--- src/rtl/mode_cmd_pkg.sv ---
// Shared types and constants for the host mode-command receiver.
// The mode word feeds the DDC mode decoder: width_mode, cal_mode and package_len.
`timescale 1ns/1ps
package mode_cmd_pkg;

  typedef enum logic [2:0] {
    IDLE   = 3'd0,
    HI     = 3'd1,
    LO     = 3'd2,
    CHK    = 3'd3,
    COMMIT = 3'd4
  } state_t;

  localparam int WIDTH_MSB = 12;
  localparam int WIDTH_LSB = 11;
  localparam int CAL_MSB   = 10;
  localparam int CAL_LSB   = 8;
  localparam int PLEN_MSB  = 7;
  localparam int PLEN_LSB  = 0;
  localparam int RSVD_MSB  = 15;
  localparam int RSVD_LSB  = 13;

  localparam logic [7:0] DEF_SYNC_BYTE = 8'hA5;

  // Reserved bits live in the high byte, so shift the word positions down by 8.
  function automatic logic frame_ok(input logic [7:0] sync_b, input logic [7:0] hi_b,
                                    input logic [7:0] lo_b, input logic [7:0] ck_b);
    return (ck_b == (sync_b ^ hi_b ^ lo_b)) &&
           (hi_b[RSVD_MSB-8:RSVD_LSB-8] == 3'b000) &&
           (lo_b[PLEN_MSB:PLEN_LSB] != 8'h00);
  endfunction

  function automatic logic [7:0] sat_inc8(input logic [7:0] v);
    return (v == 8'hFF) ? v : v + 8'd1;
  endfunction

endpackage

--- src/rtl/mode_cmd_timeout.sv ---
// Inter-byte stall counter; expire is high when the count has reached limit-1
// while enabled. Used by mode_cmd_rx only when MODE_CMD_TIMEOUT_EN is defined.
`timescale 1ns/1ps
module mode_cmd_timeout #(
  parameter int TIMEOUT_CYCLES = 1024
) (
  input  logic clk,
  input  logic rst,
  input  logic clear,
  input  logic enable,
  output logic expire
);

  localparam int CW = $clog2(TIMEOUT_CYCLES) + 1;
  localparam logic [CW-1:0] LIMIT = CW'(TIMEOUT_CYCLES - 1);

  logic [CW-1:0] cnt;

  always_ff @(posedge clk) begin
    if (rst || clear) begin
      cnt <= '0;
    end else if (enable && (cnt != LIMIT)) begin
      cnt <= cnt + 1'b1;
    end
  end

  assign expire = enable && (cnt == LIMIT);

endmodule

--- src/rtl/mode_cmd_rx.sv ---
// Framed command receiver (sync, hi, lo, xor checksum) that commits the 16-bit mode word.
// Optional inter-byte timeout enabled by defining MODE_CMD_TIMEOUT_EN.
`timescale 1ns/1ps
module mode_cmd_rx
  import mode_cmd_pkg::*;
#(
  parameter logic [7:0]  SYNC_BYTE    = DEF_SYNC_BYTE,
  parameter logic [15:0] DEFAULT_MODE = 16'h0040
`ifdef MODE_CMD_TIMEOUT_EN
  , parameter int        TIMEOUT_CYCLES = 1024
`endif
) (
  input  logic        clk,
  input  logic        rst,
  input  logic [7:0]  cmd_data,
  input  logic        cmd_valid,
  output logic        cmd_ready,
  output logic [15:0] mode,
  output logic        mode_update,
  output logic        frame_err,
  output logic [7:0]  err_cnt,
  output state_t      dbg_state
);

  // Handshake: a byte moves on a clk edge where cmd_valid && cmd_ready are both high;
  // cmd_ready is registered and only drops for the single COMMIT cycle.
  state_t     state;
  logic [7:0] hi_q;
  logic [7:0] lo_q;
  logic       accept;
  logic       in_frame;
  logic       expire;

  assign accept    = cmd_valid && cmd_ready;
  assign in_frame  = (state == HI) || (state == LO) || (state == CHK);
  assign dbg_state = state;

`ifdef MODE_CMD_TIMEOUT_EN
  mode_cmd_timeout #(
    .TIMEOUT_CYCLES(TIMEOUT_CYCLES)
  ) u_timeout (
    .clk   (clk),
    .rst   (rst),
    .clear (accept || !in_frame),
    .enable(in_frame),
    .expire(expire)
  );
`else
  assign expire = 1'b0;
`endif

  always_ff @(posedge clk) begin
    if (rst) begin
      state       <= IDLE;
      hi_q        <= 8'h00;
      lo_q        <= 8'h00;
      mode        <= DEFAULT_MODE;
      mode_update <= 1'b0;
      frame_err   <= 1'b0;
      err_cnt     <= 8'h00;
      cmd_ready   <= 1'b1;
    end else begin
      mode_update <= 1'b0;
      frame_err   <= 1'b0;
      case (state)
        IDLE: begin
          if (accept && (cmd_data == SYNC_BYTE)) begin
            state <= HI;
          end
        end
        HI: begin
          if (accept) begin
            hi_q  <= cmd_data;
            state <= LO;
          end else if (expire) begin
            state     <= IDLE;
            frame_err <= 1'b1;
            err_cnt   <= sat_inc8(err_cnt);
          end
        end
        LO: begin
          if (accept) begin
            lo_q  <= cmd_data;
            state <= CHK;
          end else if (expire) begin
            state     <= IDLE;
            frame_err <= 1'b1;
            err_cnt   <= sat_inc8(err_cnt);
          end
        end
        CHK: begin
          if (accept) begin
            if (frame_ok(SYNC_BYTE, hi_q, lo_q, cmd_data)) begin
              state     <= COMMIT;
              cmd_ready <= 1'b0;
            end else begin
              state     <= IDLE;
              frame_err <= 1'b1;
              err_cnt   <= sat_inc8(err_cnt);
            end
          end else if (expire) begin
            state     <= IDLE;
            frame_err <= 1'b1;
            err_cnt   <= sat_inc8(err_cnt);
          end
        end
        COMMIT: begin
          mode        <= {hi_q, lo_q};
          mode_update <= 1'b1;
          cmd_ready   <= 1'b1;
          state       <= IDLE;
        end
        default: begin
          state     <= IDLE;
          cmd_ready <= 1'b1;
        end
      endcase
    end
  end

endmodule

--- config.mk ---
export PLATFORM = ihp-sg13g2
export DESIGN_NAME = mode_cmd_rx
export DESIGN_NICKNAME = d
export VERILOG_FILES = /design/src/rtl/mode_cmd_pkg.sv /design/src/rtl/mode_cmd_timeout.sv /design/src/rtl/mode_cmd_rx.sv
export SDC_FILE = /design/constraint.sdc
export NUM_CORES = 1
export LEC_CHECK = 0
export ABC_AREA = 1
export BUFFER_PORTS_ARGS = -buffer_cell sg13g2_buf_2
export CAP_MARGIN = 25
export CORE_ASPECT_RATIO = 0.9
export CORE_MARGIN = 20
export CORE_UTILIZATION = 35
export CTS_CLUSTER_SIZE = 7
export DETAILED_ROUTE_END_ITERATION = 12
export SYNTH_ARGS = -nofsm -noshare
export SYNTH_HDL_FRONTEND = slang
export SYNTH_SLANG_ARGS = --single-unit
--- constraint.sdc ---
create_clock -name clk -period 1.2 [get_ports clk]
set_input_delay 0.24 -clock clk [delete_from_list [all_inputs] [get_ports clk]]
set_output_delay 0.24 -clock clk [all_outputs]
set_load 0.02 [all_outputs]
==> impl_metrics.prom, run 1 <==
# TYPE chip_impl_metric gauge
chip_impl_info{name="run_status",value="completed"} 1
chip_impl_metric{name="drv_fanout",unit=""} 0
chip_impl_metric{name="cp_slowest_stage_delay",unit="ns"} 0.21
chip_impl_metric{name="final_period_minus_worst_setup_slack",unit="ns"} 1.19
chip_impl_metric{name="post-route-drc-count",unit=""} 0
chip_impl_metric{name="combined_buffer_and_inverter_count_along_the_critical_path",unit=""} 1
chip_impl_metric{name="floorplan.io_pins",unit=""} 41
chip_impl_metric{name="synth-seq-cells",unit=""} 46
chip_impl_metric{name="multiInputGateArea",unit="sq um"} 1790
chip_impl_metric{name="count_of_filler_cells_inserted_in_the_layout",unit=""} 715
chip_impl_metric{name="yosysWarningCount",unit=""} 1
chip_impl_metric{name="dr_wl_metal3",unit="um"} 3350
chip_impl_metric{name="synth_cell_types",unit=""} 23
chip_impl_metric{name="antenna_cells",unit=""} 0
chip_impl_metric{name="floorplan.initialDensity",unit=""} 0.372
chip_impl_metric{name="fp.dieH",unit="um"} 144
chip_impl_info{name="end_kind",value="flop"} 1
chip_impl_metric{name="cts-buffers-inserted",unit=""} 9
chip_impl_metric{name="fin_crit_sh",unit=""} 0.990
chip_impl_metric{name="dieWidth",unit="um"} 156
chip_impl_metric{name="p_total",unit="uW"} 2820
chip_impl_metric{name="route.detailed.vias_per_inst",unit=""} 5.08
chip_impl_metric{name="grt_antenna_before_repair",unit=""} 0
chip_impl_metric{name="place_ws",unit="ns"} -0.0123
chip_impl_metric{name="totalWireLength",unit="um"} 8320
chip_impl_metric{name="clock-sinks",unit=""} 46
chip_impl_metric{name="seq_area",unit="sq um"} 2270
chip_impl_info{name="worstSetupStartpointType",value="flop"} 1
chip_impl_metric{name="timing.max_cap.violations",unit=""} 0
chip_impl_info{name="worstPathCellList",value="xnor2_1 > nor2_1 > nor2_2 > nand2_1 > nor2_1 > nand3_1 > buf_4 > nand2_2 > nand2_1 > a21oi_2"} 1
chip_impl_info{name="synth_top_cell_by_area",value="dfrbpq_1"} 1
chip_impl_metric{name="setup_ws",unit="ns"} 0.0117
chip_impl_metric{name="fraction_of_layout_cells_with_a_size_suffix_above_1",unit=""} 0.239
chip_impl_info{name="synthMostInstantiatedCell",value="dfrbpq_1"} 1
chip_impl_metric{name="buffer_ports.inserted",unit=""} 40
chip_impl_metric{name="total_count_of_hold_check_failures_in_the_final_report",unit=""} 0
chip_impl_metric{name="metal4WireLength",unit="um"} 81
chip_impl_metric{name="grt_start_max_net_pins",unit=""} 9
chip_impl_metric{name="cp_max_fo",unit=""} 7
chip_impl_metric{name="fmax",unit="GHz"} 0.842
chip_impl_info{name="cts-root-buf",value="buf_4"} 1
chip_impl_metric{name="syn-instance-count",unit=""} 265
chip_impl_metric{name="fin_hold_ws",unit="ns"} 0.160
chip_impl_info{name="worst_path_dominant_cell_family",value="simple AND/OR/NAND/NOR gates"} 1
chip_impl_metric{name="synthesis.area",unit="sq um"} 4230
chip_impl_metric{name="worst_ep_required_time",unit="ns"} 1.31
chip_impl_metric{name="clkSlewWorstSetupHoldPaths",unit="ns"} 0.05
chip_impl_metric{name="wirelength_metal2",unit="um"} 4880
chip_impl_metric{name="clk_latency",unit="ns"} 0.23
chip_impl_metric{name="grt_overflow",unit=""} 0
chip_impl_metric{name="maxSlewHeadroom",unit=""} 0.908
chip_impl_metric{name="flow.area_growth_from_synthesis",unit="%"} 27.1
chip_impl_metric{name="final_nets",unit=""} 405
chip_impl_metric{name="dr.pass1.iters",unit=""} 4
chip_impl_metric{name="top_cell_type_s_share_of_synthesized_area",unit=""} 0.533
chip_impl_metric{name="worst_slew_pin_slew",unit="ns"} 0.230
chip_impl_metric{name="groute.usage.overall",unit=""} 0.0502
chip_impl_metric{name="tap-cell-count",unit=""} 0
chip_impl_metric{name="postRouteAntennaNets",unit=""} 0
chip_impl_metric{name="numPlacedInstances",unit=""} 375
chip_impl_metric{name="power-per-cell-area",unit="nW/um^2"} 525
chip_impl_metric{name="ctsLongestPathBuffers",unit=""} 2
chip_impl_metric{name="syn-mean-instance-area",unit="sq um"} 16.0
chip_impl_info{name="path_class",value="flop to flop"} 1
chip_impl_metric{name="ir_drop",unit="mV"} 7.75
chip_impl_metric{name="dp.final_hpwl",unit="um"} 6270
chip_impl_metric{name="wire_length_of_the_first_global_routing_pass",unit="um"} 12500
chip_impl_metric{name="sum_of_negative_setup_slack",unit="ns"} 0
chip_impl_metric{name="final.setup_skew",unit="ns"} 0.00660
chip_impl_metric{name="seq_area_frac_synth",unit=""} 0.533
chip_impl_metric{name="vias_in_the_first_global_route",unit=""} 2042
chip_impl_metric{name="dr_total_vias",unit=""} 2000
chip_impl_metric{name="final_max_slew_viol_count",unit=""} 0
chip_impl_metric{name="drt-initial-drc-count",unit=""} 117
chip_impl_metric{name="rows",unit=""} 26
chip_impl_metric{name="post_drt_wl_per_cell",unit="um"} 21.1
chip_impl_metric{name="setup-violations-final",unit=""} 0
chip_impl_info{name="synth_top_flop_cell",value="dfrbpq_1"} 1
chip_impl_metric{name="stdcell_count",unit=""} 394
chip_impl_info{name="tritoncts",value="done"} 1
chip_impl_metric{name="placeableCoreArea",unit="sq um"} 11400
chip_impl_info{name="worst_path_max_delay_cell",value="dfrbpq_1"} 1
chip_impl_metric{name="htree_num_levels",unit=""} 3
chip_impl_info{name="synthTopCellsByArea",value="dfrbpq_1 (53%), a21oi_1 (7.7%), o21ai_1 (7.1%)"} 1
chip_impl_info{name="hp-class",value="input port to flop"} 1
chip_impl_info{name="rsz_0062_raised_after_global_routing",value="true"} 1
chip_impl_metric{name="dieArea",unit="sq um"} 22500
chip_impl_metric{name="hold_buffers",unit=""} 0
chip_impl_info{name="netlist_top_cells_count",value="dfrbpq_1 (46), a21oi_1 (36), o21ai_1 (33)"} 1
chip_impl_metric{name="p_leak",unit="uW"} 0.391
chip_impl_metric{name="worst_ep_arrival_time",unit="ns"} 1.30
chip_impl_metric{name="gp_congestion",unit=""} 0.480
-- layout by cell type, fill, tap and decap left out --
cell type,n
tiehi,46
buf_2,45
dfrbpq_1,37
buf_1,37
a21oi_1,35
o21ai_1,33
inv_1,26
nand2_1,18
nor2_1,17
xnor2_1,13
nand3_1,11
buf_4,10
dfrbpq_2,9
a21oi_2,8
nand2_2,8
nor2_2,7
nor2b_1,7
xor2_1,6
nand4_1,4
and2_1,3
inv_2,3
nor2b_2,3
nor3_1,3
nor4_1,2
a22oi_1,2
nor3_2,1
-- per-layer routing --
metal | part of all wire | track usage | up-vias
Metal1 | - | - | 1128
Metal2 | 0.59 | 0.129 | 856
Metal3 | 0.40 | 0.0770 | 16
Metal4 | 0.0097 | 0 | 0
Metal5 | 0 | 0 | -
-- kinds of logic after synthesis --
kind of cell / count (synthesis) / share of synthesized area
AOI/OAI and AO/OA: 78 / 0.177
xor gates and xnor gates: 19 / 0.0652
buffers and inverters: 37 / 0.0541
DFF: 46 / 0.533
other: 1 / 0.00172
and+or+nand+nor: 84 / 0.169
-- final cells by class --
class,instances,area share
clock buffer,9,0.0243
clock inverter,2,0.00203
inverter,27,0.0284
multi-input combinational,181,0.332
sequential,46,0.422
tie,46,0.0621
timing repair buffer,83,0.129
-- worst register-to-register path, stage by stage (launching register included) --
cell,delay [ns]
dfrbpq_1,0.21
xnor2_1,0.14
nor2_1,0.08
nor2_2,0.07
nand2_1,0.05
nor2_1,0.06
nand3_1,0.10
buf_4,0.11
nand2_2,0.08
nand2_1,0.10
a21oi_2,0.07
-- power by group --
group / switching (uW) / internal, uW / total, uW
sequential: 4.30 / 2070 / 2070
combinational: 84.8 / 41.9 / 127
clock: 340 / 281 / 621
-- per-stage QoR --
stage                      util  area, sq um
after detailed placement  0.449         5110
after global placement    0.449         5110
after CTS                 0.462         5250
after floorplan               -         4560
final                     0.473         5370
after global routing      0.473         5370
-- final timing paths --
check / from / slack [ns] / cells past startpoint / end
min: rst / 0.16 / 2 / dbg_state[0]$_SDFFE_PP0P_
max: lo_q[2]$_SDFFE_PP0P_ / 0.01 / 10 / err_cnt[4]$_SDFFE_PP0P_
min reg2reg: mode[6]$_SDFFE_PP1P_ / 0.30 / 2 / mode[6]$_SDFFE_PP1P_
max reg2reg: lo_q[2]$_SDFFE_PP0P_ / 0.01 / 10 / err_cnt[4]$_SDFFE_PP0P_
-- sequential cells by signal, indices dropped and copies added (netlist names) --
name	flops
mode_update	1
hi_q	8
dbg_state	3
mode	16
err_cnt	8
cmd_ready	1
frame_err	1
lo_q	8
-- timing repair --
action / CTS / global route
setup buffers: 0 / 8
gates resized for setup: 0 / 24
endpoints found under the setup margin: 0 / 10
(Power assumes the default switching activity.)
==> run 2: changes to the inputs <==
Settings changed: CORE_MARGIN 20 to 35.
Clock period 1.2 ns to 1.15 ns, I/O delays scaled along.
==> impl_metrics.prom, run 2 (synthesized netlist as in run 1, its figures left out) <==
# TYPE chip_impl_metric gauge
chip_impl_metric{name="setup-violations-final",unit=""} 1
chip_impl_info{name="hold_path_end",value="lo_q[7]$_SDFFE_PP0P_"} 1
chip_impl_metric{name="fin_crit_sh",unit=""} 1.01
chip_impl_metric{name="gp_congestion",unit=""} 0.484
chip_impl_metric{name="p_leak",unit="uW"} 0.382
chip_impl_metric{name="htree_num_levels",unit=""} 3
chip_impl_metric{name="cp_max_fo",unit=""} 6
chip_impl_info{name="violated_checks",value="negative setup slack"} 1
chip_impl_metric{name="rows",unit=""} 26
chip_impl_metric{name="final_max_slew_viol_count",unit=""} 0
chip_impl_metric{name="total_count_of_hold_check_failures_in_the_final_report",unit=""} 0
chip_impl_metric{name="maxSlewHeadroom",unit=""} 0.909
chip_impl_metric{name="placeableCoreArea",unit="sq um"} 11400
chip_impl_metric{name="ctsLongestPathBuffers",unit=""} 2
chip_impl_metric{name="final.setup_skew",unit="ns"} 0.00493
chip_impl_info{name="tritoncts",value="done"} 1
chip_impl_metric{name="floorplan.io_pins",unit=""} 41
chip_impl_info{name="path_class",value="flop to flop"} 1
chip_impl_metric{name="post-route-drc-count",unit=""} 0
chip_impl_metric{name="vias_in_the_first_global_route",unit=""} 2117
chip_impl_metric{name="cts-buffers-inserted",unit=""} 9
chip_impl_metric{name="floorplan.initialDensity",unit=""} 0.372
chip_impl_metric{name="totalWireLength",unit="um"} 8660
chip_impl_metric{name="grt_overflow",unit=""} 0
chip_impl_metric{name="tap-cell-count",unit=""} 0
chip_impl_metric{name="route.detailed.vias_per_inst",unit=""} 5.11
chip_impl_metric{name="dp.final_hpwl",unit="um"} 7000
chip_impl_info{name="worst_r2r_startpoint",value="hi_q[0]$_SDFFE_PP0P_"} 1
chip_impl_metric{name="cp_slowest_stage_delay",unit="ns"} 0.19
chip_impl_info{name="crit-reg2reg-capture",value="err_cnt[3]$_SDFFE_PP0P_"} 1
chip_impl_metric{name="clkSlewWorstSetupHoldPaths",unit="ns"} 0.04
chip_impl_metric{name="post_drt_wl_per_cell",unit="um"} 21.5
chip_impl_metric{name="worst_slew_pin_slew",unit="ns"} 0.229
chip_impl_metric{name="dr.pass1.iters",unit=""} 4
chip_impl_metric{name="stdcell_count",unit=""} 403
chip_impl_metric{name="ir_drop",unit="mV"} 7.21
chip_impl_info{name="largest_register",value="mode"} 1
chip_impl_metric{name="grt_antenna_before_repair",unit=""} 0
chip_impl_metric{name="rrSetupSlack",unit="ns"} -0.006
chip_impl_info{name="worstSetupStartpointType",value="flop"} 1
chip_impl_info{name="run_status",value="finished, violations left"} 1
chip_impl_metric{name="worst_ep_arrival_time",unit="ns"} 1.26
chip_impl_metric{name="power-per-cell-area",unit="nW/um^2"} 534
chip_impl_info{name="mostFrequentLayoutCell",value="buf_2"} 1
chip_impl_metric{name="drv_fanout",unit=""} 0
chip_impl_metric{name="groute.usage.overall",unit=""} 0.0362
chip_impl_metric{name="whs_path_depth",unit=""} 3
chip_impl_metric{name="dieWidth",unit="um"} 186
chip_impl_info{name="end_kind",value="flop"} 1
chip_impl_metric{name="numPlacedInstances",unit=""} 383
chip_impl_metric{name="final_period_minus_worst_setup_slack",unit="ns"} 1.16
chip_impl_metric{name="dr_total_vias",unit=""} 2058
chip_impl_metric{name="grt_start_max_net_pins",unit=""} 9
chip_impl_metric{name="fin_hold_ws",unit="ns"} 0.226
chip_impl_info{name="worstPathCellList",value="xnor2_1 > nor2_2 > nor2_2 > nand2_2 > nor2_2 > nand3_1 > buf_4 > nand2_2 > nand2_2 > a21oi_2"} 1
chip_impl_metric{name="fraction_of_layout_cells_with_a_size_suffix_above_1",unit=""} 0.263
chip_impl_metric{name="p_total",unit="uW"} 2950
chip_impl_info{name="hp-class",value="input port to flop"} 1
chip_impl_info{name="hold_path.startpoint",value="cmd_data[7]"} 1
chip_impl_metric{name="r2r_cell_count",unit=""} 10
chip_impl_metric{name="fp.dieH",unit="um"} 174
chip_impl_metric{name="timing.max_cap.violations",unit=""} 0
chip_impl_metric{name="drt-initial-drc-count",unit=""} 37
chip_impl_metric{name="buffer_ports.inserted",unit=""} 40
chip_impl_metric{name="postRouteAntennaNets",unit=""} 0
chip_impl_metric{name="fmax",unit="GHz"} 0.865
chip_impl_metric{name="dieArea",unit="sq um"} 32400
chip_impl_metric{name="sum_of_negative_setup_slack",unit="ns"} -0.00614
chip_impl_info{name="most-common-layout-cells",value="buf_2 (48), tiehi (46), buf_1 (39), dfrbpq_1 (38), a21oi_1 (34)"} 1
chip_impl_metric{name="antenna_cells",unit=""} 0
chip_impl_metric{name="flip_flop_count_of_the_largest_register_after_layout",unit=""} 16
chip_impl_metric{name="final_nets",unit=""} 414
chip_impl_info{name="cts-root-buf",value="buf_4"} 1
chip_impl_info{name="rsz_0062_raised_after_global_routing",value="true"} 1
chip_impl_metric{name="clock-sinks",unit=""} 46
chip_impl_metric{name="setup_ws",unit="ns"} -0.00614
chip_impl_metric{name="worst_ep_required_time",unit="ns"} 1.26
chip_impl_metric{name="clk_latency",unit="ns"} 0.23
chip_impl_metric{name="flow.area_growth_from_synthesis",unit="%"} 30.6
chip_impl_info{name="worst_path_max_delay_cell",value="dfrbpq_1"} 1
chip_impl_metric{name="wire_length_of_the_first_global_routing_pass",unit="um"} 13100
-- run 2: cell types whose count changed in the layout (fill, tap and decap cells not counted), sizes merged --
cell,previous run,this run
buf,92,101
-- run 2: repair_timing --
item	in CTS	in global routing
hold buffers	0	0
setup endpoints to repair	7	15
resized for setup	5	25
pin swaps	2	7
setup buffers	1	8
-- run 2: metal layers --
metal / track usage / up-vias / routed length, um
Metal1: - / 1152 / -
Metal2: 0.0887 / 888 / 4880
Metal3: 0.0587 / 18 / 3670
Metal4: 0 / 0 / 111
Metal5: 0 / - / 0
-- run 2: how the worst max path moves through the flow --
stage	from	cells past startpoint	endpoint
floorplan	err_cnt[0]$_SDFFE_PP0P_	10	err_cnt[3]$_SDFFE_PP0P_
detailed placement	cmd_data[3]	10	err_cnt[6]$_SDFFE_PP0P_
CTS	err_cnt[1]$_SDFFE_PP0P_	11	err_cnt[6]$_SDFFE_PP0P_
finish	hi_q[0]$_SDFFE_PP0P_	10	err_cnt[3]$_SDFFE_PP0P_
global placement	cmd_data[1]	6	dbg_state[0]$_SDFFE_PP0P_
global route	hi_q[6]$_SDFFE_PP0P_	10	err_cnt[3]$_SDFFE_PP0P_
-- run 2: area by class of cell --
cell class | instances | area [sq um]
Clock buffer | 9 | 131
Clock inverter | 2 | 10.9
Fill cell | 720 | 5840
Inverter | 27 | 151
Multi-Input combinational cell | 181 | 1810
Sequential cell | 46 | 2270
Tie cell | 46 | 334
Timing Repair Buffer | 92 | 818
-- run 2: per-stage QoR --
| stage | area (sq um) | util | setup slack [ns] |
|---|---|---|---|
| 2_1_floorplan | 4560 | - | 0.0241 |
| 3_3_place_gp | 5230 | 0.460 | -0.0329 |
| 3_5_place_dp | 5230 | 0.460 | -0.0537 |
| 4_1_cts | 5390 | 0.474 | -0.00348 |
| 5_1_grt | 5520 | 0.486 | -0.108 |
| 6_report | 5520 | 0.486 | -0.00614 |
-- run 2: power breakdown --
part,internal (uW),switching (uW)
logic,54.3,88.7
clock network,293,347
registers,2160,4.78
-- run 2: worst max-delay path: cells and delay by family (launching register included) --
family	cells	cell delay [ns]
compound gates	1	0.06
xor+xnor	1	0.15
buf+inv	1	0.10
flops	1	0.19
simple gates	7	0.52
==> run 3: changes to the inputs <==
Settings changed: CORE_UTILIZATION 35 to 26.
Clock period 1.15 ns to 1.3 ns, I/O delays scaled along.
==> impl_metrics.prom, run 3 (synthesized netlist as in run 1, its figures left out) <==
# TYPE chip_impl_metric gauge
chip_impl_metric{name="grt_antenna_before_repair",unit=""} 0
chip_impl_metric{name="antenna_cells",unit=""} 0
chip_impl_metric{name="vias_in_the_first_global_route",unit=""} 2043
chip_impl_metric{name="sum_of_negative_setup_slack",unit="ns"} 0
chip_impl_metric{name="gp_congestion",unit=""} 0.476
chip_impl_metric{name="worst_ep_arrival_time",unit="ns"} 1.32
chip_impl_metric{name="ir_drop",unit="mV"} 5.48
chip_impl_metric{name="fin_hold_ws",unit="ns"} 0.179
chip_impl_metric{name="maxSlewHeadroom",unit=""} 0.906
chip_impl_metric{name="final.setup_skew",unit="ns"} 0.00369
chip_impl_metric{name="final_nets",unit=""} 386
chip_impl_metric{name="post_drt_wl_per_cell",unit="um"} 23.3
chip_impl_metric{name="utilization",unit=""} 0.333
chip_impl_info{name="run_status",value="completed"} 1
chip_impl_metric{name="worst_ep_required_time",unit="ns"} 1.41
chip_impl_metric{name="floorplan.io_pins",unit=""} 41
chip_impl_info{name="hold_path.startpoint",value="rst"} 1
chip_impl_metric{name="dr_total_vias",unit=""} 1940
chip_impl_info{name="rsz_0062_raised_after_global_routing",value="false"} 1
chip_impl_info{name="end_kind",value="flop"} 1
chip_impl_metric{name="final_max_slew_viol_count",unit=""} 0
chip_impl_info{name="largest_register",value="mode"} 1
chip_impl_metric{name="power-per-cell-area",unit="nW/um^2"} 495
chip_impl_metric{name="final_period_minus_worst_setup_slack",unit="ns"} 1.21
chip_impl_metric{name="tap-cell-count",unit=""} 0
chip_impl_metric{name="dp.final_hpwl",unit="um"} 7080
chip_impl_metric{name="clkSlewWorstSetupHoldPaths",unit="ns"} 0.05
chip_impl_info{name="path_class",value="flop to flop"} 1
chip_impl_metric{name="count_of_filler_cells_inserted_in_the_layout",unit=""} 1081
chip_impl_metric{name="timing.max_cap.violations",unit=""} 0
chip_impl_metric{name="dr_wl_metal3",unit="um"} 3570
chip_impl_metric{name="cp_max_fo",unit=""} 8
chip_impl_info{name="mostFrequentLayoutCell",value="tiehi"} 1
chip_impl_info{name="hp-class",value="input port to flop"} 1
chip_impl_metric{name="total_count_of_hold_check_failures_in_the_final_report",unit=""} 0
chip_impl_metric{name="wire_length_of_the_first_global_routing_pass",unit="um"} 13500
chip_impl_metric{name="drv_fanout",unit=""} 0
chip_impl_metric{name="wirelength_metal2",unit="um"} 4970
chip_impl_info{name="tritoncts",value="done"} 1
chip_impl_metric{name="dieWidth",unit="um"} 204
chip_impl_metric{name="dr.pass1.iters",unit=""} 4
chip_impl_metric{name="metal4WireLength",unit="um"} 187
chip_impl_metric{name="ctsLongestPathBuffers",unit=""} 2
chip_impl_metric{name="floorplan.initialDensity",unit=""} 0.269
chip_impl_info{name="worst_r2r_startpoint",value="hi_q[6]$_SDFFE_PP0P_"} 1
chip_impl_metric{name="worst_slew_pin_slew",unit="ns"} 0.235
chip_impl_metric{name="fmax",unit="GHz"} 0.825
chip_impl_metric{name="whs_path_depth",unit=""} 2
chip_impl_metric{name="rows",unit=""} 31
chip_impl_metric{name="placeableCoreArea",unit="sq um"} 15700
chip_impl_metric{name="numPlacedInstances",unit=""} 361
chip_impl_metric{name="grt_overflow",unit=""} 0
chip_impl_info{name="cts-root-buf",value="buf_4"} 1
chip_impl_info{name="most-common-layout-cells",value="tiehi (46), buf_2 (42), dfrbpq_1 (41), a21oi_1 (35), o21ai_1 (33)"} 1
chip_impl_metric{name="flow.area_growth_from_synthesis",unit="%"} 23.9
chip_impl_metric{name="buffer_ports.inserted",unit=""} 40
chip_impl_info{name="worstSetupStartpointType",value="flop"} 1
chip_impl_info{name="top_layer_used",value="Metal4"} 1
chip_impl_metric{name="p_leak",unit="uW"} 0.670
chip_impl_metric{name="post-route-drc-count",unit=""} 0
chip_impl_metric{name="r2r_cell_count",unit=""} 10
chip_impl_metric{name="route.detailed.vias_per_inst",unit=""} 5.17
chip_impl_metric{name="fraction_of_layout_cells_with_a_size_suffix_above_1",unit=""} 0.213
chip_impl_metric{name="fp.dieH",unit="um"} 191
chip_impl_metric{name="clk_latency",unit="ns"} 0.24
chip_impl_metric{name="dieArea",unit="sq um"} 39000
chip_impl_metric{name="cts-buffers-inserted",unit=""} 9
chip_impl_metric{name="flip_flop_count_of_the_largest_register_after_layout",unit=""} 16
chip_impl_metric{name="drt-initial-drc-count",unit=""} 72
chip_impl_metric{name="setup-violations-final",unit=""} 0
chip_impl_metric{name="grt_start_max_net_pins",unit=""} 9
chip_impl_metric{name="stdcell_count",unit=""} 375
chip_impl_metric{name="groute.usage.overall",unit=""} 0.0312
chip_impl_metric{name="clock-sinks",unit=""} 46
chip_impl_info{name="crit-reg2reg-capture",value="err_cnt[1]$_SDFFE_PP0P_"} 1
chip_impl_metric{name="rrSetupSlack",unit="ns"} 0.09
chip_impl_metric{name="fin_crit_sh",unit=""} 0.933
chip_impl_metric{name="htree_num_levels",unit=""} 3
chip_impl_info{name="hold_path_end",value="dbg_state[0]$_SDFFE_PP0P_"} 1
chip_impl_metric{name="p_total",unit="uW"} 2590
chip_impl_metric{name="postRouteAntennaNets",unit=""} 0
chip_impl_metric{name="totalWireLength",unit="um"} 8730
==> run 3: what timing repair did <==
action                                  4_1_cts  5_1_grt
endpoints found under the setup margin        0       16
hold buffers                                  0        0
setup buffers                                 0        3
gates resized for setup                       0        9
==> run 3: critical path: stages, from the launching register on <==
cell      delay, ns
dfrbpq_1       0.21
inv_1          0.08
nand3_1        0.12
a21oi_2        0.09
nand2_1        0.06
nor2_1         0.07
nand3_1        0.12
buf_8          0.12
nand2_2        0.07
nand2_1        0.08
a21oi_2        0.07
==> run 3: final cells by class <==
| type | instances | area [sq um] | share of cell area |
|---|---|---|---|
| Sequential cell | 46 | 2260 | 0.432 |
| Multi-Input combinational cell | 181 | 1760 | 0.335 |
| Timing Repair Buffer | 64 | 597 | 0.114 |
| Tie cell | 46 | 334 | 0.0637 |
| Inverter | 27 | 149 | 0.0284 |
| Clock buffer | 9 | 131 | 0.0249 |
| Clock inverter | 2 | 10.9 | 0.00208 |
==> run 3: how the worst max path moves through the flow <==
stage | start | to | slack [ns] | cells past startpoint
after detailed placement | cmd_data[4] | err_cnt[6]$_SDFFE_PP0P_ | 0.02 | 9
final | hi_q[6]$_SDFFE_PP0P_ | err_cnt[1]$_SDFFE_PP0P_ | 0.09 | 10
after global routing | err_cnt[0]$_SDFFE_PP0P_ | err_cnt[0]$_SDFFE_PP0P_ | 0.01 | 11
after floorplan | err_cnt[0]$_SDFFE_PP0P_ | err_cnt[3]$_SDFFE_PP0P_ | 0.17 | 10
after CTS | hi_q[6]$_SDFFE_PP0P_ | err_cnt[3]$_SDFFE_PP0P_ | 0.06 | 10
after global placement | cmd_data[4] | err_cnt[5]$_SDFFE_PP0P_ | 0.03 | 9
==> run 3: power breakdown <==
group          switching (uW)  internal [uW]  total [uW]
clock                     313            259         573
combinational            72.3           34.5         107
sequential               4.07           1910        1910
==> run 3: layer usage <==
layer | global-route usage | vias to the layer above
Metal1 | - | 1092
Metal2 | 0.0835 | 819
Metal3 | 0.0448 | 29
Metal4 | 0.000780 | 0
Metal5 | 0 | -
==> run 3: metrics by stage <==
step / area, sq um / setup WS [ns]
floorplan: 4560 / 0.174
global placement: 5030 / 0.0306
detailed placement: 5030 / 0.0229
CTS: 5180 / 0.0605
global route: 5240 / 0.0108
finish: 5240 / 0.0875
